$ cat src/rtl/md_frame_parser_pkg.sv
// Shared types and constants for the market-data frame parser.
// States, error codes and the message record used by parser and FIFO.
package md_pkg;

  typedef enum logic [2:0] {
    IDLE, HDR, SYM, PRC, QTY, CSUM, EOF, DROP
  } parse_state_e;

  typedef enum logic [2:0] {
    NONE     = 3'd0,
    BAD_TYPE = 3'd1,
    BAD_LEN  = 3'd2,
    BAD_CSUM = 3'd3,
    NO_TERM  = 3'd4,
    ABORT    = 3'd5,
    BAD_CTRL = 3'd6
  } err_code_e;

  typedef struct packed {
    logic [31:0] symbol;
    logic [31:0] price;
    logic [31:0] quantity;
  } md_msg_t;

  localparam logic [7:0] XGMII_START = 8'hFB;
  localparam logic [7:0] XGMII_TERM  = 8'hFD;

endpackage

$ cat src/rtl/md_frame_parser_if.sv
// XGMII receive input plus valid/ready message output of the frame parser.
// The parser drives through 'master'; the consumer/source side uses 'slave'.
interface md_frame_parser_if #(
  parameter int DATA_WIDTH = 64
);
  logic [DATA_WIDTH-1:0] xgmii_rxd;
  logic [7:0]            xgmii_rxc;
  logic                  out_valid;
  logic                  out_ready;
  logic [31:0]           out_symbol;
  logic [31:0]           out_price;
  logic [31:0]           out_quantity;

  modport master (
    input  xgmii_rxd, xgmii_rxc, out_ready,
    output out_valid, out_symbol, out_price, out_quantity
  );

  modport slave (
    output xgmii_rxd, xgmii_rxc, out_ready,
    input  out_valid, out_symbol, out_price, out_quantity
  );
endinterface

$ cat src/rtl/md_frame_parser_fifo.sv
// First-word-fall-through message FIFO; head reads as zero while empty.
// A pop in the same cycle frees the slot a push into a full FIFO needs.
module md_msg_fifo
  import md_pkg::*;
#(
  parameter int  DEPTH = 4,
  parameter type T     = md_msg_t
) (
  input  logic clk,
  input  logic rst,
  input  logic push,
  input  T     push_data,
  input  logic pop,
  output T     pop_data,
  output logic full,
  output logic empty
);

  localparam int          AW      = $clog2(DEPTH);
  localparam logic [AW:0] PTR_ONE = (AW+1)'(1);

  T            mem [DEPTH];
  logic [AW:0] wr_ptr_q, wr_ptr_d;
  logic [AW:0] rd_ptr_q, rd_ptr_d;
  logic        push_ok, pop_ok;

  // Extra pointer bit distinguishes full from empty when the indices match.
  assign empty    = (wr_ptr_q == rd_ptr_q);
  assign full     = (wr_ptr_q[AW] != rd_ptr_q[AW]) &&
                    (wr_ptr_q[AW-1:0] == rd_ptr_q[AW-1:0]);
  assign pop_ok   = pop && !empty;
  assign push_ok  = push && (!full || pop_ok);
  assign pop_data = empty ? '0 : mem[rd_ptr_q[AW-1:0]];

  always_comb begin
    wr_ptr_d = wr_ptr_q;
    rd_ptr_d = rd_ptr_q;
    if (push_ok) wr_ptr_d = wr_ptr_q + PTR_ONE;
    if (pop_ok)  rd_ptr_d = rd_ptr_q + PTR_ONE;
  end

  always_ff @(posedge clk or posedge rst) begin
    if (rst) begin
      wr_ptr_q <= '0;
      rd_ptr_q <= '0;
    end else begin
      wr_ptr_q <= wr_ptr_d;
      rd_ptr_q <= rd_ptr_d;
    end
  end

  always_ff @(posedge clk) begin
    if (push_ok) mem[wr_ptr_q[AW-1:0]] <= push_data;
  end

endmodule

$ cat src/rtl/md_frame_parser.sv
// XGMII receive framing stage: delineates market-data frames, validates
// header and checksum, and queues {symbol, price, quantity} for the consumer.
module md_frame_parser
  import md_pkg::*;
#(
  parameter int          DATA_WIDTH = 64,
  parameter int          FIFO_DEPTH = 4,
  parameter logic [7:0]  MSG_TYPE   = 8'h01,
  parameter logic [15:0] MSG_LEN    = 16'h0020
) (
  input  logic              clk,
  input  logic              rst,
  md_frame_parser_if.master bus,
  output logic              err_pulse,
  output logic [2:0]        err_code,
  output logic [31:0]       frames_ok,
  output logic [31:0]       frames_err,
  output logic [15:0]       overflow_cnt
);

  logic [31:0]  rxd_lo;
  logic [7:0]   rxc;
  logic         is_data, is_start, is_term;
  logic         unused_hi;

  parse_state_e state_q, state_d;
  err_code_e    err_d, err_code_q;
  logic         err_pulse_q, err_pulse_d;
  logic [31:0]  sym_q, sym_d, prc_q, prc_d, qty_q, qty_d;
  logic [31:0]  frames_ok_q, frames_ok_d, frames_err_q, frames_err_d;
  logic [15:0]  overflow_q, overflow_d;
  logic         commit, can_push, push, pop, fifo_full, fifo_empty;
  md_msg_t      commit_msg, head;

  assign rxd_lo    = bus.xgmii_rxd[31:0];
  assign rxc       = bus.xgmii_rxc;
  assign unused_hi = ^bus.xgmii_rxd[DATA_WIDTH-1:32];
  assign is_data   = (rxc == 8'h00);
  assign is_start  = (rxc == 8'h01) && (rxd_lo[7:0] == XGMII_START);
  assign is_term   = (rxc == 8'h01) && (rxd_lo[7:0] == XGMII_TERM);

  always_comb begin
    state_d = state_q;
    sym_d   = sym_q;
    prc_d   = prc_q;
    qty_d   = qty_q;
    err_d   = NONE;
    commit  = 1'b0;
    if ((state_q inside {HDR, SYM, PRC, QTY, CSUM}) && !is_data) begin
      // A fresh start mid-frame abandons the old frame but keeps the new one.
      if (is_start) begin
        err_d   = ABORT;
        state_d = HDR;
      end else begin
        err_d   = BAD_CTRL;
        state_d = is_term ? IDLE : DROP;
      end
    end else begin
      case (state_q)
        IDLE: if (is_start) state_d = HDR;
        HDR: begin
          if (rxd_lo[23:16] != MSG_TYPE) begin
            err_d   = BAD_TYPE;
            state_d = DROP;
          end else if (rxd_lo[15:0] != MSG_LEN) begin
            err_d   = BAD_LEN;
            state_d = DROP;
          end else begin
            state_d = SYM;
          end
        end
        SYM: begin sym_d = rxd_lo; state_d = PRC;  end
        PRC: begin prc_d = rxd_lo; state_d = QTY;  end
        QTY: begin qty_d = rxd_lo; state_d = CSUM; end
        CSUM: begin
          if (rxd_lo == (sym_q ^ prc_q ^ qty_q)) begin
            state_d = EOF;
          end else begin
            err_d   = BAD_CSUM;
            state_d = DROP;
          end
        end
        EOF: begin
          if (is_term) begin
            commit  = 1'b1;
            state_d = IDLE;
          end else begin
            err_d   = NO_TERM;
            state_d = DROP;
          end
        end
        DROP: begin
          if (is_term)       state_d = IDLE;
          else if (is_start) state_d = HDR;
        end
        default: state_d = IDLE;
      endcase
    end
  end

  assign pop      = !fifo_empty && bus.out_ready;
  assign can_push = !fifo_full || pop;
  assign push     = commit && can_push;

  always_comb begin
    err_pulse_d  = (err_d != NONE);
    frames_err_d = frames_err_q + (err_pulse_d ? 32'd1 : 32'd0);
    frames_ok_d  = frames_ok_q + (push ? 32'd1 : 32'd0);
    overflow_d   = overflow_q + ((commit && !can_push) ? 16'd1 : 16'd0);
  end

  always_ff @(posedge clk or posedge rst) begin
    if (rst) begin
      state_q      <= IDLE;
      err_pulse_q  <= 1'b0;
      err_code_q   <= NONE;
      frames_ok_q  <= '0;
      frames_err_q <= '0;
      overflow_q   <= '0;
    end else begin
      state_q      <= state_d;
      err_pulse_q  <= err_pulse_d;
      err_code_q   <= err_d;
      frames_ok_q  <= frames_ok_d;
      frames_err_q <= frames_err_d;
      overflow_q   <= overflow_d;
    end
  end

  // Field registers are only consumed after being written in the same frame.
  always_ff @(posedge clk) begin
    sym_q <= sym_d;
    prc_q <= prc_d;
    qty_q <= qty_d;
  end

  assign commit_msg = '{symbol: sym_q, price: prc_q, quantity: qty_q};

  md_msg_fifo #(
    .DEPTH (FIFO_DEPTH),
    .T     (md_msg_t)
  ) u_fifo (
    .clk       (clk),
    .rst       (rst),
    .push      (push),
    .push_data (commit_msg),
    .pop       (pop),
    .pop_data  (head),
    .full      (fifo_full),
    .empty     (fifo_empty)
  );

  assign bus.out_valid    = !fifo_empty;
  assign bus.out_symbol   = head.symbol;
  assign bus.out_price    = head.price;
  assign bus.out_quantity = head.quantity;
  assign err_pulse        = err_pulse_q;
  assign err_code         = err_code_q;
  assign frames_ok        = frames_ok_q;
  assign frames_err       = frames_err_q;
  assign overflow_cnt     = overflow_q;

endmodule

$ cat src/flat_wrapper.sv
// flat-port wrapper written by rule: the top's interface ports become plain ports
module md_frame_parser_flat import md_pkg::*;
#(
  parameter int          DATA_WIDTH = 64,
  parameter int          FIFO_DEPTH = 4,
  parameter logic [7:0]  MSG_TYPE   = 8'h01,
  parameter logic [15:0] MSG_LEN    = 16'h0020
)
  (clk, rst, err_pulse, err_code, frames_ok, frames_err, overflow_cnt, bus_xgmii_rxd, bus_xgmii_rxc, bus_out_ready, bus_out_valid, bus_out_symbol, bus_out_price, bus_out_quantity);
  md_frame_parser_if #(.DATA_WIDTH(DATA_WIDTH)) bus_i ();
  input  logic clk;
  input  logic rst;
  output logic err_pulse;
  output logic [2:0] err_code;
  output logic [31:0] frames_ok;
  output logic [31:0] frames_err;
  output logic [15:0] overflow_cnt;
  input wire logic [$bits(bus_i.xgmii_rxd)-1:0] bus_xgmii_rxd;
  input wire logic [$bits(bus_i.xgmii_rxc)-1:0] bus_xgmii_rxc;
  input wire logic [$bits(bus_i.out_ready)-1:0] bus_out_ready;
  output wire logic [$bits(bus_i.out_valid)-1:0] bus_out_valid;
  output wire logic [$bits(bus_i.out_symbol)-1:0] bus_out_symbol;
  output wire logic [$bits(bus_i.out_price)-1:0] bus_out_price;
  output wire logic [$bits(bus_i.out_quantity)-1:0] bus_out_quantity;
  assign bus_i.xgmii_rxd = bus_xgmii_rxd;
  assign bus_i.xgmii_rxc = bus_xgmii_rxc;
  assign bus_i.out_ready = bus_out_ready;
  assign bus_out_valid = bus_i.out_valid;
  assign bus_out_symbol = bus_i.out_symbol;
  assign bus_out_price = bus_i.out_price;
  assign bus_out_quantity = bus_i.out_quantity;
  md_frame_parser #(.DATA_WIDTH(DATA_WIDTH), .FIFO_DEPTH(FIFO_DEPTH), .MSG_TYPE(MSG_TYPE), .MSG_LEN(MSG_LEN)) u_core (.clk(clk), .rst(rst), .bus(bus_i), .err_pulse(err_pulse), .err_code(err_code), .frames_ok(frames_ok), .frames_err(frames_err), .overflow_cnt(overflow_cnt));
endmodule
$ cat config.mk
export PLATFORM = asap7
export DESIGN_NAME = md_frame_parser_flat
export DESIGN_NICKNAME = d
export VERILOG_FILES = /design/src/rtl/md_frame_parser_pkg.sv /design/src/rtl/md_frame_parser_if.sv /design/src/rtl/md_frame_parser_fifo.sv /design/src/rtl/md_frame_parser.sv /design/src/flat_wrapper.sv
export SDC_FILE = /design/constraint.sdc
export NUM_CORES = 1
export LEC_CHECK = 0
export BUFFER_PORTS_ARGS = -buffer_cell BUFx2_ASAP7_75t_R
export CORE_MARGIN = 0.5
export CORE_UTILIZATION = 65
export CORNER = BC
export CTS_CLUSTER_SIZE = 24
export DETAILED_ROUTE_END_ITERATION = 12
export GPL_TIMING_DRIVEN = 0
export PLACE_DENSITY = 0.87
export SYNTH_ARGS = -nofsm -noshare
export SYNTH_HDL_FRONTEND = slang
export SYNTH_SLANG_ARGS = --single-unit
$ cat constraint.sdc
# times in ps, capacitances in fF
create_clock -name clk -period 1210 [get_ports clk]
set_input_delay 363 -clock clk [delete_from_list [all_inputs] [get_ports clk]]
set_output_delay 363 -clock clk [all_outputs]
set_load 10 [all_outputs]
Yosys cells after proc, flatten, opt, wreduce, memory -nomap -nowiden
Memory sizes are Yosys's and may differ from the RTL's.
Cells that the tools add are included.

storage, ports and cells
  register bits after elaboration = 189
  bits in writable memories = 384
  output and inout port bits = 181
  logic and storage cells = 83
  memories = 1

cells by class
  add/subtract/negate cells = 5
  eq/ne operators = 16
  multiplexer cells = 25
  bitwise logic cells = 3
  reduce and logical (&&, ||, !) cells = 22

memories
  name               depth  width  read ports  clocked after memory_dff  write ports  line                        RTL
  u_core.u_fifo.mem  4      96     1           0                         1            md_frame_parser_fifo.sv:22  T mem [DEPTH];

operators with widths
  operator                                                                   count
  96-bit 2-to-1 mux                                                          1
  32-bit adder                                                               2
  32-bit XOR                                                                 2
  32-bit == test                                                             1
  3-bit 2-to-1 mux                                                           10
  3-bit case mux with 8 select lines                                         1
  16-bit adder                                                               1
  8-bit == test (second input constant)                                      2
  16-bit by 6-bit inequality test with 1-bit output (second input constant)  1
  3-bit == test (second input constant)                                      4
  1-bit logical AND                                                          9
  1-bit 2-to-1 mux                                                           9
  3-bit case mux with 3 select lines                                         1
  8-bit by 1-bit == test with 1-bit output (second input constant)           1
  8-bit logical NOT                                                          1
  8-bit by 1-bit inequality test with 1-bit output (second input constant)   1
  3-bit by 1-bit adder with 3-bit output (second input constant)             2
  3-bit by 2-bit == test with 1-bit output (second input constant)           2
  2-bit 2-to-1 mux                                                           3
  2-bit AND reduction                                                        3
  5-bit nonzero test                                                         1
  1-bit logical NOT                                                          4
  3-bit by 1-bit == test with 1-bit output (second input constant)           1
  3-bit == test                                                              1
  6 further kinds                                                            7

Longest topological paths before layout
Gate-level depths: netlist (run 1).

  word-level depth = 9
  mapped depth = 11
  gate-level depth less buffers = 8

By module
From an unflattened synthesis (run 1), not the netlist that was laid out.

unflattened totals
  cells, all modules = 3,042
  area total of the unflattened synthesis = 402.277 um^2

by module, submodules not included
  module           times used  cells each  area each (um^2)  sequential area each (um^2)
  md_msg_fifo      1           2,072       266.537           114.249
  md_frame_parser  1           970         135.740           60.974

Worst setup path after synthesis (run 1)
No wires, ideal clock.

  path kind = input -> register
  start point = in bus_xgmii_rxc[1]
  end point = reg u_core.overflow_q[15] (netlist: u_core.overflow_cnt[15])
  data arrival time = 633.6 ps
  required time = 1,194.0 ps
  path slack = 560.4 ps
  stages = 9
  path buffers = 1
  path through = OR3x1 OR5x1 OR5x1 OR5x1 BUFx3 OR4x1 OR5x1 OR3x1 XNOR2x1

between the ends
  cells in the longest elaborated chain, start to end = 8
  elaborated cells on any way between the ends = 11
  those cells by class = add/sub (1); eq/ne (1); mux (4); reduce/logical (5)

RTL lines
  item                                      line                    RTL
  start: declaration                        flat_wrapper.sv:19      input wire logic [$bits(bus_i.xgmii_rxc)-1:0] bus_xgmii_rxc;
  8-bit by 1-bit == test with 1-bit output  md_frame_parser.sv:40   assign is_term = (rxc == 8'h01) && (rxd_lo[7:0] == XGMII_TERM);
  1-bit logical AND                         md_frame_parser.sv:40
  1-bit 2-to-1 mux                          md_frame_parser.sv:84   if (is_term) begin
  1-bit 2-to-1 mux                          md_frame_parser.sv:59   case (state_q)
  1-bit 2-to-1 mux (*)                      md_frame_parser.sv:49   if ((state_q inside {HDR, SYM, PRC, QTY, CSUM}) && !is_data) begin
  1-bit logical AND (*)                     md_frame_parser.sv:109  overflow_d = overflow_q + ((commit && !can_push) ? 16'd1 : 16'd0);
  1-bit 2-to-1 mux (*)                      md_frame_parser.sv:109
  16-bit adder (*)                          md_frame_parser.sv:109
  via u_core.overflow_d[15]                 md_frame_parser.sv:31   logic [15:0] overflow_q, overflow_d;
  end signal: assignment                    md_frame_parser.sv:126  overflow_q <= overflow_d;
  end: declaration                          md_frame_parser.sv:31

The timed path passes the listed nets; every way through them passes the cells marked *.
A chain may end at the register's enable or synchronous reset.

Final worst setup path (run 1)
  start point = reg u_core.u_fifo.rd_ptr_q[0]
  end point = out bus_out_symbol[10]

between the ends
  cells in the longest elaborated chain, start to end = 2
  elaborated cells on any way between the ends = 3
  those cells by class = eq/ne (1); mux (1); memory (1)

RTL lines
  item                                                            line                        RTL
  start: declaration                                              md_frame_parser_fifo.sv:24  logic [AW:0] rd_ptr_q, rd_ptr_d;
  start signal: assignment                                        md_frame_parser_fifo.sv:48  rd_ptr_q <= rd_ptr_d;
  memory read 4 x 96 bit / 3-bit == test (equally long branches)  -
  96-bit 2-to-1 mux (*)                                           md_frame_parser_fifo.sv:33  assign pop_data = empty ? '0 : mem[rd_ptr_q[AW-1:0]];
  end: declaration                                                flat_wrapper.sv:22          output wire logic [$bits(bus_i.out_symbol)-1:0] bus_out_symbol;

Mark *: on every way between the ends. The rest lies on a longest branch, timed or not.

==> flow_metrics.env, run 1 <==
export IMPL_grt_start_max_net_pins=41
export IMPL_fin_skew_ps=9.83
export IMPL_final_layout_size_suffix_gt1_share_pct=40.7
export IMPL_cp_max_fo=10
export IMPL_yosys_top_cell_area_share_pct=35.1
export IMPL_clock_sinks=573
export IMPL_net_count_of_the_finished_layout=3405
export IMPL_place_detailed_hpwl_um=6780
export IMPL_clock_tree_from_tritoncts="built"
export IMPL_grt_total_usage_pct=15.8
export IMPL_post_route_period_util_pct=58.5
export IMPL_distinct_cells_synth=27
export IMPL_setup_viol_count_final=0
export IMPL_worst_hold_stages=1
export IMPL_timing_hold_worst_endpoint="u_core.u_fifo.mem[1][17]"
export IMPL_path_clk_slew_ps=16
export IMPL_rrSetupSlack_ps=840
export IMPL_initial_core_util_pct=65.8
export IMPL_depth_of_the_cts_h_tree=1
export IMPL_core_box_area_um2=606
export IMPL_clk_path_buf_depth=3
export IMPL_critical_path_reg2reg_endpoint="u_core.u_fifo.mem[3][44]"
export IMPL_rsz_0062_raised_after_global_routing="false"
export IMPL_post_cts_setup_buffer_count=0
export IMPL_postLayoutCellArea_um2=437
export IMPL_boundaryPins=256
export IMPL_placedInstanceArea_um2=425
export IMPL_yosys_cell_count_top_type="DFFHQNx1_ASAP7_75t_R"
export IMPL_cp_data_arrival_time_ps=345
export IMPL_synth_area_leader_cell="DFFHQNx1_ASAP7_75t_R"
export IMPL_drv_cap=0
export IMPL_die_area_um2=664
export IMPL_postSynthRegisterBits=573
export IMPL_cp_required_ps=847
export IMPL_num_vias=28100
export IMPL_dieWidth_um=25.8
export IMPL_drt_pass1_iter_count=4
export IMPL_cts_hold_buf=0
export IMPL_first_pass_grt_wire_length_um=13500
export IMPL_setup_worst_path_end_class="primary output"
export IMPL_die_height_um=25.8
export IMPL_hold_ws_ps=36.5
export IMPL_routedWlPerCell_um=2.54
export IMPL_worst_slew_pin_transition_ps=84.6
export IMPL_synthCells=2983
export IMPL_synth_seq_area_share_pct=43.9
export IMPL_post_synth_instance_area_um2=399
export IMPL_crit_reg2reg_launch="u_core.u_fifo.rd_ptr_q[0]"
export IMPL_synth_ff_type="DFFHQNx1_ASAP7_75t_R"
export IMPL_hold_path_startpoint="u_core.u_fifo.mem[1][17]"
export IMPL_ant_nets=0
export IMPL_reg2regPathDepth=10
export IMPL_cts_buffers=29
export IMPL_detail_route_drc_violations=0
export IMPL_status="finished, final reports clean"
export IMPL_timing_setup_critical_path_class="reg2out"
export IMPL_gp_congestion=0.624
export IMPL_post_synth_main_area_contributors="DFFHQNx1_ASAP7_75t_R, DFFASRHQNx1_ASAP7_75t_R, NAND2x1_ASAP7_75t_R"
export IMPL_worst_ir_drop_vdd_v=0.00231
export IMPL_port_buffer_count=222
export IMPL_avgViaCountPerCell=7.96
export IMPL_globalRoute_totalOverflow=0
export IMPL_p_per_area_nw_per_um2=5310
export IMPL_synth_top_cells_by_count="DFFHQNx1_ASAP7_75t_R, NAND2x1_ASAP7_75t_R, INVx1_ASAP7_75t_R"
export IMPL_drt_initial_drc_count=659
export IMPL_timing_hold_violations_final=0
export IMPL_postRouteWirelength_um=8980
export IMPL_syn2layout_area_growth_pct=9.57
export IMPL_finalCriticalPeriod_ps=708
export IMPL_num_rows=91
export IMPL_max_frequency_mhz=1410
export IMPL_syn_area_cell_um2=0.134
export IMPL_insertedDiodeCount=0
export IMPL_power_leakage_nw=303
export IMPL_timing_max_slew_rel_slack_pct=73.6
export IMPL_final_max_slew_violation_count=0
export IMPL_critical_path_launch_point_type="flop"
export IMPL_cts_repair_resize_count=0
export IMPL_vias_in_the_first_global_route=25300
export IMPL_hp_class="reg2reg"
export IMPL_worstSkewPairLatency_ps=79
export IMPL_timing_setup_tns_ps=0
export IMPL_async_reset_ff_share_pct=16.2
export IMPL_clock_root_buffer="BUFx8_ASAP7_75t_R"
export IMPL_synth_warnings=1
==> cell usage in the layout, fill, tap and decap left out, types with 15 or more instances in the layout <==
cell type                netlist  final
AND2x2_ASAP7_75t_R           115    115
OA211x2_ASAP7_75t_R          197    197
AOI21x1_ASAP7_75t_R          194    194
NOR2x1_ASAP7_75t_R           111    111
TIEHIx1_ASAP7_75t_R            1     93
AO21x1_ASAP7_75t_R           101    101
OR4x1_ASAP7_75t_R             26     26
OR3x1_ASAP7_75t_R             39     39
OR5x1_ASAP7_75t_R             15     15
NAND2x1_ASAP7_75t_R          390    390
XNOR2x2_ASAP7_75t_R          159    159
BUFx16f_ASAP7_75t_R            0     28
DFFHQNx1_ASAP7_75t_R         480    480
DFFASRHQNx1_ASAP7_75t_R       93     93
BUFx2_ASAP7_75t_R            296    524
OA21x2_ASAP7_75t_R           297    297
INVx1_ASAP7_75t_R            298    297
AND3x1_ASAP7_75t_R           113    113
==> routing by layer <==
metal  share of wire (%)  wire length, µm  track usage, %
M7                     0                0               0
M4                    13             1150            3.14
M6                 0.022                2               0
M5                   3.1              279            3.22
M2                    35             3130            38.2
M3                    49             4420            32.5
==> cell type report <==
| type | instances | area [µm²] |
|---|---|---|
| clock buffers | 44 | 11.5 |
| inverters | 298 | 13.0 |
| repair buffers | 224 | 16.8 |
| flip-flops and latches | 573 | 175 |
| plain buffers | 297 | 21.7 |
| fillers | 2884 | 169 |
| tie cells | 93 | 4.07 |
| clock inverters | 6 | 0.539 |
| multi-input cells | 1814 | 189 |
| well taps | 182 | 5.31 |
==> power by group <==
group          internal (mW)  total (mW)  switching (mW)  leakage (nW)
clock network          0.270       0.520           0.250          11.7
registers              0.696       0.704         0.00746          78.0
logic                  0.395        1.10           0.701           214
==> worst max-delay path, stage by stage (launching register included) <==
cell,delay [ps]
DFFASRHQNx1_ASAP7_75t_R,39
BUFx2_ASAP7_75t_R,30
INVx1_ASAP7_75t_R,45
BUFx2_ASAP7_75t_R,38
BUFx2_ASAP7_75t_R,27
OA211x2_ASAP7_75t_R,32
OA21x2_ASAP7_75t_R,17
BUFx2_ASAP7_75t_R,24
==> registers in the layout, summed over array words and instances (netlist names) <==
signal and flops:
u_core.u_fifo.rd_ptr_q 3, u_core.err_pulse 1, u_core.overflow_cnt 16, u_core.prc_q 32, u_core.frames_ok 32, u_core.u_fifo.wr_ptr_q 3, u_core.frames_err 32, u_core.sym_q 32
u_core.qty_q 32, u_core.u_fifo.mem 384, u_core.err_code 3, u_core.state_q 3
==> worst max path at each step <==
stage	to	startpoint	slack [ps]
finish	bus_out_symbol[10]	u_core.u_fifo.rd_ptr_q[0]	502
global route	bus_out_symbol[10]	u_core.u_fifo.rd_ptr_q[0]	497
CTS	bus_out_symbol[29]	u_core.u_fifo.rd_ptr_q[0]	508
detailed placement	u_core.u_fifo.mem[3][41]	bus_xgmii_rxc[1]	509
global placement	u_core.u_fifo.mem[3][41]	bus_xgmii_rxc[1]	509
floorplan	u_core.overflow_cnt[15]	bus_xgmii_rxc[1]	560
==> kinds of logic after synthesis <==
| family | count (synthesis) | synth area share [%] |
|---|---|---|
| simple gates | 838 | 18.7 |
| xor+xnor | 172 | 6.92 |
| other cells | 1 | 0.0110 |
| flops | 573 | 43.9 |
| buf+inv | 595 | 8.70 |
| compound gates | 804 | 21.7 |
==> per-stage QoR <==
| stage | setup WS (ps) | power (mW) | cells | util, % |
|---|---|---|---|---|
| 2_1_floorplan | 560 | 1.61 | 3075 | - |
| 4_1_cts | 508 | 2.32 | 3531 | 72.1 |
| 3_5_place_dp | 509 | 1.82 | 3481 | 70.1 |
| 3_3_place_gp | 509 | 1.81 | 3479 | 70.0 |
| 5_1_grt | 497 | 2.36 | 3531 | 72.1 |
| 6_report | 502 | 2.32 | 3531 | 72.1 |
(Power assumes the default switching activity.)
==> inputs of run 2 (changes only) <==
--- a/config.mk
+++ b/config.mk
@@ -7,12 +7,12 @@
 export LEC_CHECK = 0
 export BUFFER_PORTS_ARGS = -buffer_cell BUFx2_ASAP7_75t_R
 export CORE_MARGIN = 0.5
-export CORE_UTILIZATION = 65
+export CORE_UTILIZATION = 55
 export CORNER = BC
 export CTS_CLUSTER_SIZE = 24
 export DETAILED_ROUTE_END_ITERATION = 12
 export GPL_TIMING_DRIVEN = 0
-export PLACE_DENSITY = 0.87
+export PLACE_DENSITY = 0.79
 export SYNTH_ARGS = -nofsm -noshare
 export SYNTH_HDL_FRONTEND = slang
 export SYNTH_SLANG_ARGS = --single-unit
==> constraint.sdc (replaced) <==
# times in ps, capacitances in fF
create_clock -name clk -period 585 [get_ports clk]
set_input_delay 175.5 -clock clk [delete_from_list [all_inputs] [get_ports clk]]
set_output_delay 175.5 -clock clk [all_outputs]
set_load 10 [all_outputs]
==> run 2 against run 1 <==
  * Hold slack barely moved
  * Flip-flop and latch count stayed put
  * Combinational power increased by 110%
  * First-iteration DRC count decreased by 0.46%
  * Sequential power is 110% higher
  * Critical path depth unchanged
  * Final cell count is 1.9% higher
  * Register-to-register slack worse by 620 ps
  * Global-route usage decreased by 1.9 points
  * Routed wire length grew 2.2%
  * Worst setup slack got worse by 430 ps
  * Critical endpoint is now bus_out_symbol[7]
  * Highest routed layer is now M7
==> flow_metrics.env, run 2 (synthesized netlist as in run 1, its figures left out) <==
export IMPL_dieWidth_um=27.9
export IMPL_clock_tree_from_tritoncts="built"
export IMPL_p_comb_share_pct=47.6
export IMPL_finalCriticalPeriod_ps=517
export IMPL_insertedDiodeCount=0
export IMPL_cp_data_arrival_time_ps=342
export IMPL_place_inst=3547
export IMPL_clock_sinks=573
export IMPL_rrSetupSlack_ps=219
export IMPL_layout_cells_most_common_list="BUFx2_ASAP7_75t_R, DFFHQNx1_ASAP7_75t_R, NAND2x1_ASAP7_75t_R, INVx1_ASAP7_75t_R, OA21x2_ASAP7_75t_R"
export IMPL_hp_class="reg2reg"
export IMPL_timing_hold_violations_final=0
export IMPL_boundaryPins=256
export IMPL_switchingPower_mw=1.99
export IMPL_cts_hold_buf=0
export IMPL_cts_buffers=29
export IMPL_die_area_um2=780
export IMPL_utilization_pct=61.1
export IMPL_postRouteWirelength_um=9180
export IMPL_post_cts_setup_buffer_count=0
export IMPL_rsz_0062_raised_after_global_routing="false"
export IMPL_grt_start_max_net_pins=41
export IMPL_drt_pass1_iter_count=4
export IMPL_post_route_period_util_pct=88.4
export IMPL_core_box_area_um2=717
export IMPL_routedWlPerCell_um=2.55
export IMPL_flip_flop_count_of_the_largest_register_after_layout=384
export IMPL_sw_frac_of_total_pct=41.7
export IMPL_initial_core_util_pct=55.6
export IMPL_crit_reg2reg_launch="u_core.u_fifo.rd_ptr_q[0]"
export IMPL_vias_in_the_first_global_route=25400
export IMPL_setup_worst_path_end_class="primary output"
export IMPL_first_pass_grt_wire_length_um=13700
export IMPL_setup_worst_path_start="u_core.u_fifo.rd_ptr_q[0]"
export IMPL_fin_skew_ps=9.15
export IMPL_p_clk_share_pct=21.8
export IMPL_depth_of_the_cts_h_tree=1
export IMPL_setup_viol_count_final=0
export IMPL_timing_max_slew_rel_slack_pct=68.0
export IMPL_drt_initial_drc_count=656
export IMPL_placedInstanceArea_um2=427
export IMPL_num_vias=27800
export IMPL_die_height_um=27.9
export IMPL_final_layout_size_suffix_gt1_share_pct=40.7
export IMPL_final_max_slew_violation_count=0
export IMPL_pwr_share_seq_pct=30.5
export IMPL_max_frequency_mhz=1930
export IMPL_fill_cells=3700
export IMPL_cp_required_ps=410
export IMPL_critical_path_launch_point_type="flop"
export IMPL_timing_setup_critical_path_class="reg2out"
export IMPL_final_common_cell="BUFx2_ASAP7_75t_R"
export IMPL_intPower_mw=2.78
export IMPL_stdcell_count=3597
export IMPL_avgViaCountPerCell=7.74
export IMPL_reg2regPathDepth=10
export IMPL_place_detailed_hpwl_um=7010
export IMPL_status="finished, final reports clean"
export IMPL_net_count_of_the_finished_layout=3405
export IMPL_grt_total_usage_pct=13.9
export IMPL_syn2layout_area_growth_pct=9.90
export IMPL_cts_repair_resize_count=0
export IMPL_cp_max_fo=10
export IMPL_detailedPlace_worstSlack_ps=68.6
export IMPL_worst_ir_drop_vdd_v=0.00600
export IMPL_gp_congestion=0.601
export IMPL_finalPower_mw=4.76
export IMPL_worstSkewPairLatency_ps=78
export IMPL_layout_setup_ws_ps=68.0
export IMPL_num_rows=99
export IMPL_worst_slew_pin_transition_ps=103
export IMPL_clk_path_buf_depth=3
export IMPL_hold_ws_ps=36.5
export IMPL_p_per_area_nw_per_um2=10900
export IMPL_path_clk_slew_ps=16
export IMPL_ant_nets=0
export IMPL_detail_route_drc_violations=0
export IMPL_drv_cap=0
export IMPL_port_buffer_count=222
export IMPL_power_leakage_nw=303
export IMPL_clock_root_buffer="BUFx8_ASAP7_75t_R"
export IMPL_globalRoute_totalOverflow=0
export IMPL_postLayoutCellArea_um2=438
export IMPL_critical_path_reg2reg_endpoint="u_core.u_fifo.mem[3][56]"
export IMPL_timing_setup_tns_ps=0
export IMPL_critical_path_endpoint="bus_out_symbol[7]"
[run 2: cell types whose count changed in the layout (fill, tap and decap cells not counted), sizes merged]
cell and change:
BUF -3, INV +3
[run 2: how the worst min path moves through the flow]
| stage | start | endpoint | slack, ps | cells after the start |
|---|---|---|---|---|
| floorplan | u_core.u_fifo.mem[1][32] | u_core.u_fifo.mem[1][32] | 36 | 1 |
| finish | u_core.u_fifo.mem[1][89] | u_core.u_fifo.mem[1][89] | 36 | 1 |
| global placement | u_core.u_fifo.mem[1][20] | u_core.u_fifo.mem[1][20] | 36 | 1 |
| detailed placement | u_core.u_fifo.mem[1][29] | u_core.u_fifo.mem[1][29] | 37 | 1 |
| global route | u_core.u_fifo.mem[1][74] | u_core.u_fifo.mem[1][74] | 37 | 1 |
| CTS | u_core.u_fifo.mem[1][89] | u_core.u_fifo.mem[1][89] | 37 | 1 |
[run 2: cell type report]
class	count	area (µm²)	share of cell area, %
Timing Repair Buffer	224	16.8	3.84
Clock inverter	9	0.700	0.160
Inverter	298	13.0	2.98
Tap cell	248	7.23	1.65
Clock buffer	41	10.7	2.44
Buffer	297	21.7	4.94
Sequential cell	573	175	40.0
Multi-Input combinational cell	1814	189	43.1
Tie cell	93	4.07	0.928
[run 2: layer usage]
metal	routed length [µm]	share of wire, %	vias to the layer above	global-route usage [%]
M6	0	0	2	0
M1	-	-	10300	-
M5	259	2.8	2	2.49
M3	4570	50	1831	29.1
M7	7	0.076	-	0.0941
M4	972	11	250	2.90
M2	3370	37	15500	33.2
[run 2: power by group through the flow]
stage                     clock [mW]  sequential [mW]  combinational (mW)
after CTS                       1.04             1.46                2.27
after floorplan                    0             1.50                1.83
final                           1.04             1.45                2.27
after global placement             0             1.51                2.26
after global routing            1.08             1.45                2.33
after detailed placement           0             1.51                2.27
[run 2: worst max-delay path, cell delays in order (launching register included)]
cell and delay, ps:
DFFASRHQNx1_ASAP7_75t_R 39, BUFx2_ASAP7_75t_R 30, INVx1_ASAP7_75t_R 44, BUFx2_ASAP7_75t_R 38, BUFx2_ASAP7_75t_R 26, OA211x2_ASAP7_75t_R 31, OA21x2_ASAP7_75t_R 17, BUFx2_ASAP7_75t_R 25
==> inputs of run 3 (changes only) <==
==> constraint.sdc (replaced) <==
# times in ps, capacitances in fF
create_clock -name clk -period 445 [get_ports clk]
set_input_delay 133.5 -clock clk [delete_from_list [all_inputs] [get_ports clk]]
set_output_delay 133.5 -clock clk [all_outputs]
set_load 10 [all_outputs]
==> run 3 against run 2 <==
  * Sequential share of layout area is essentially flat
  * Design area about the same
  * Flip-flop and latch count unchanged
  * Critical path type unchanged
  * Critical endpoint is now bus_out_symbol[14]
  * Critical path depth rose by 1
  * Via count shrank 0.35%
  * First-iteration DRC count rose by 7.8%
==> flow_metrics.env, run 3 (synthesized netlist as in run 1, its figures left out) <==
export IMPL_status="finished, final reports clean"
export IMPL_final_common_cell="BUFx2_ASAP7_75t_R"
export IMPL_cp_data_arrival_time_ps=309
export IMPL_post_route_period_util_pct=99.5
export IMPL_net_count_of_the_finished_layout=3404
export IMPL_num_vias=27700
export IMPL_worst_path_max_delay_cell="DFFASRHQNx1_ASAP7_75t_R"
export IMPL_dieWidth_um=27.9
export IMPL_hp_class="reg2reg"
export IMPL_final_layout_size_suffix_gt1_share_pct=40.7
export IMPL_drv_cap=0
export IMPL_drt_initial_drc_count=707
export IMPL_clk_path_buf_depth=3
export IMPL_boundaryPins=256
export IMPL_critical_path_cell_chain="BUFx4f, XOR2x2, OR3x1, BUFx4f, BUFx4f, BUFx2, OA21x2, BUFx2"
export IMPL_layout_cells_most_common_list="BUFx2_ASAP7_75t_R, DFFHQNx1_ASAP7_75t_R, NAND2x1_ASAP7_75t_R, INVx1_ASAP7_75t_R, OA21x2_ASAP7_75t_R"
export IMPL_critical_path_launch_point_type="flop"
export IMPL_place_detailed_hpwl_um=7010
export IMPL_setup_viol_count_final=0
export IMPL_ant_nets=0
export IMPL_timing_setup_tns_ps=0
export IMPL_insertedDiodeCount=0
export IMPL_drt_pass1_iter_count=4
export IMPL_depth_of_the_cts_h_tree=1
export IMPL_setup_worst_path_end_class="primary output"
export IMPL_rsz_0062_raised_after_global_routing="true"
export IMPL_initial_core_util_pct=55.6
export IMPL_grt_total_usage_pct=13.9
export IMPL_final_max_slew_violation_count=0
export IMPL_routedWlPerCell_um=2.55
export IMPL_postRouteWirelength_um=9180
export IMPL_hold_ws_ps=36.6
export IMPL_die_area_um2=780
export IMPL_cts_hold_buf=0
export IMPL_worstSkewPairLatency_ps=79
export IMPL_path_clk_slew_ps=16
export IMPL_worst_ir_drop_vdd_v=0.00789
export IMPL_clock_tree_from_tritoncts="built"
export IMPL_timing_max_slew_rel_slack_pct=68.3
export IMPL_grt_start_max_net_pins=41
export IMPL_layout_setup_ws_ps=2.41
export IMPL_timing_hold_violations_final=0
export IMPL_port_buffer_count=222
export IMPL_cp_max_fo=10
export IMPL_critical_path_top_delay_family="buffers and inverters"
export IMPL_cts_buffers=29
export IMPL_avgViaCountPerCell=7.71
export IMPL_post_cts_setup_buffer_count=0
export IMPL_worst_path_largest_cell_delay_ps=42
export IMPL_fin_skew_ps=9.60
export IMPL_power_leakage_nw=303
export IMPL_clock_sinks=573
export IMPL_finalPower_mw=6.27
export IMPL_critPathBufInv=5
export IMPL_max_frequency_mhz=2260
export IMPL_worst_slew_pin_transition_ps=101
export IMPL_globalRoute_totalOverflow=0
export IMPL_p_per_area_nw_per_um2=14300
export IMPL_die_height_um=27.9
export IMPL_clock_root_buffer="BUFx8_ASAP7_75t_R"
export IMPL_timing_setup_critical_path_class="reg2out"
export IMPL_num_rows=99
export IMPL_vias_in_the_first_global_route=25400
export IMPL_cp_required_ps=312
export IMPL_finalCriticalPeriod_ps=443
export IMPL_gp_congestion=0.601
export IMPL_syn2layout_area_growth_pct=9.93
export IMPL_detail_route_drc_violations=0
export IMPL_core_box_area_um2=717
export IMPL_detailedPlace_worstSlack_ps=-29.4
export IMPL_flip_flop_count_of_the_largest_register_after_layout=384
export IMPL_first_pass_grt_wire_length_um=13800
export IMPL_critPathMostFrequentCell="BUFx4f_ASAP7_75t_R"
## run 3: changes by cell type in the layout (fill, tap and decap cells not counted)
cell                delta
BUFx4f_ASAP7_75t_R     +3
INVx2_ASAP7_75t_R      +1
BUFx2_ASAP7_75t_R      -8
BUFx3_ASAP7_75t_R      +4
INVx1_ASAP7_75t_R      -1
## run 3: what timing repair did
action	in CTS	in global routing
resized for setup	8	3
endpoints found under the setup margin	97	36
pin swaps	0	0
## run 3: per-stage QoR
step | cell area [µm²] | utilization (%) | std cells
floorplan | 403 | - | 3075
global placement | 426 | 59.4 | 3545
detailed placement | 427 | 59.5 | 3547
CTS | 439 | 61.1 | 3597
global route | 438 | 61.1 | 3596
finish | 438 | 61.1 | 3596
## run 3: final timing paths
path	start	endpoint	slack [ps]	depth (start not counted)
max in group asynchronous	rst	u_core.frames_ok[11]	274	4
setup reg to reg	u_core.u_fifo.rd_ptr_q[0]	u_core.u_fifo.mem[3][56]	87	10
setup / recovery	u_core.u_fifo.rd_ptr_q[0]	bus_out_symbol[14]	2	8
hold reg to reg	u_core.u_fifo.mem[1][69]	u_core.u_fifo.mem[1][69]	37	1
hold / removal	u_core.u_fifo.mem[1][69]	u_core.u_fifo.mem[1][69]	37	1
min in group asynchronous	rst	u_core.frames_err[5]	72	2
## run 3: layer usage
metal	track usage, %	vias to the layer above	routed length [µm]
M1	-	10300	-
M2	33.2	15300	3360
M3	29.2	1901	4570
M4	2.90	251	975
M5	2.49	4	260
M6	0	2	0
M7	0.0941	-	7
## run 3: worst register-to-register path, delay by kind of cell, from the launching register on
kind,cells,stage delay (ps)
buf+inv,4,134
flops,1,42
compound gates,1,23
simple gates,4,116
xor+xnor,1,31
## run 3: power breakdown
group	leakage [nW]	switching, mW	internal, mW	total (mW)
Clock	11.0	0.682	0.684	1.37
Sequential	78.0	0.0206	1.89	1.91
Combinational	214	1.91	1.08	2.99
## run 3: layout make-up
cell class / count / area (µm²)
buffer: 296 / 21.8
clock buffer: 41 / 10.7
clock inverter: 9 / 0.700
fill: 3701 / 279
inverter: 298 / 13.1
multi-input combinational: 1814 / 189
sequential: 573 / 175
tap: 248 / 7.23
tie: 93 / 4.07
timing repair buffer: 224 / 16.8
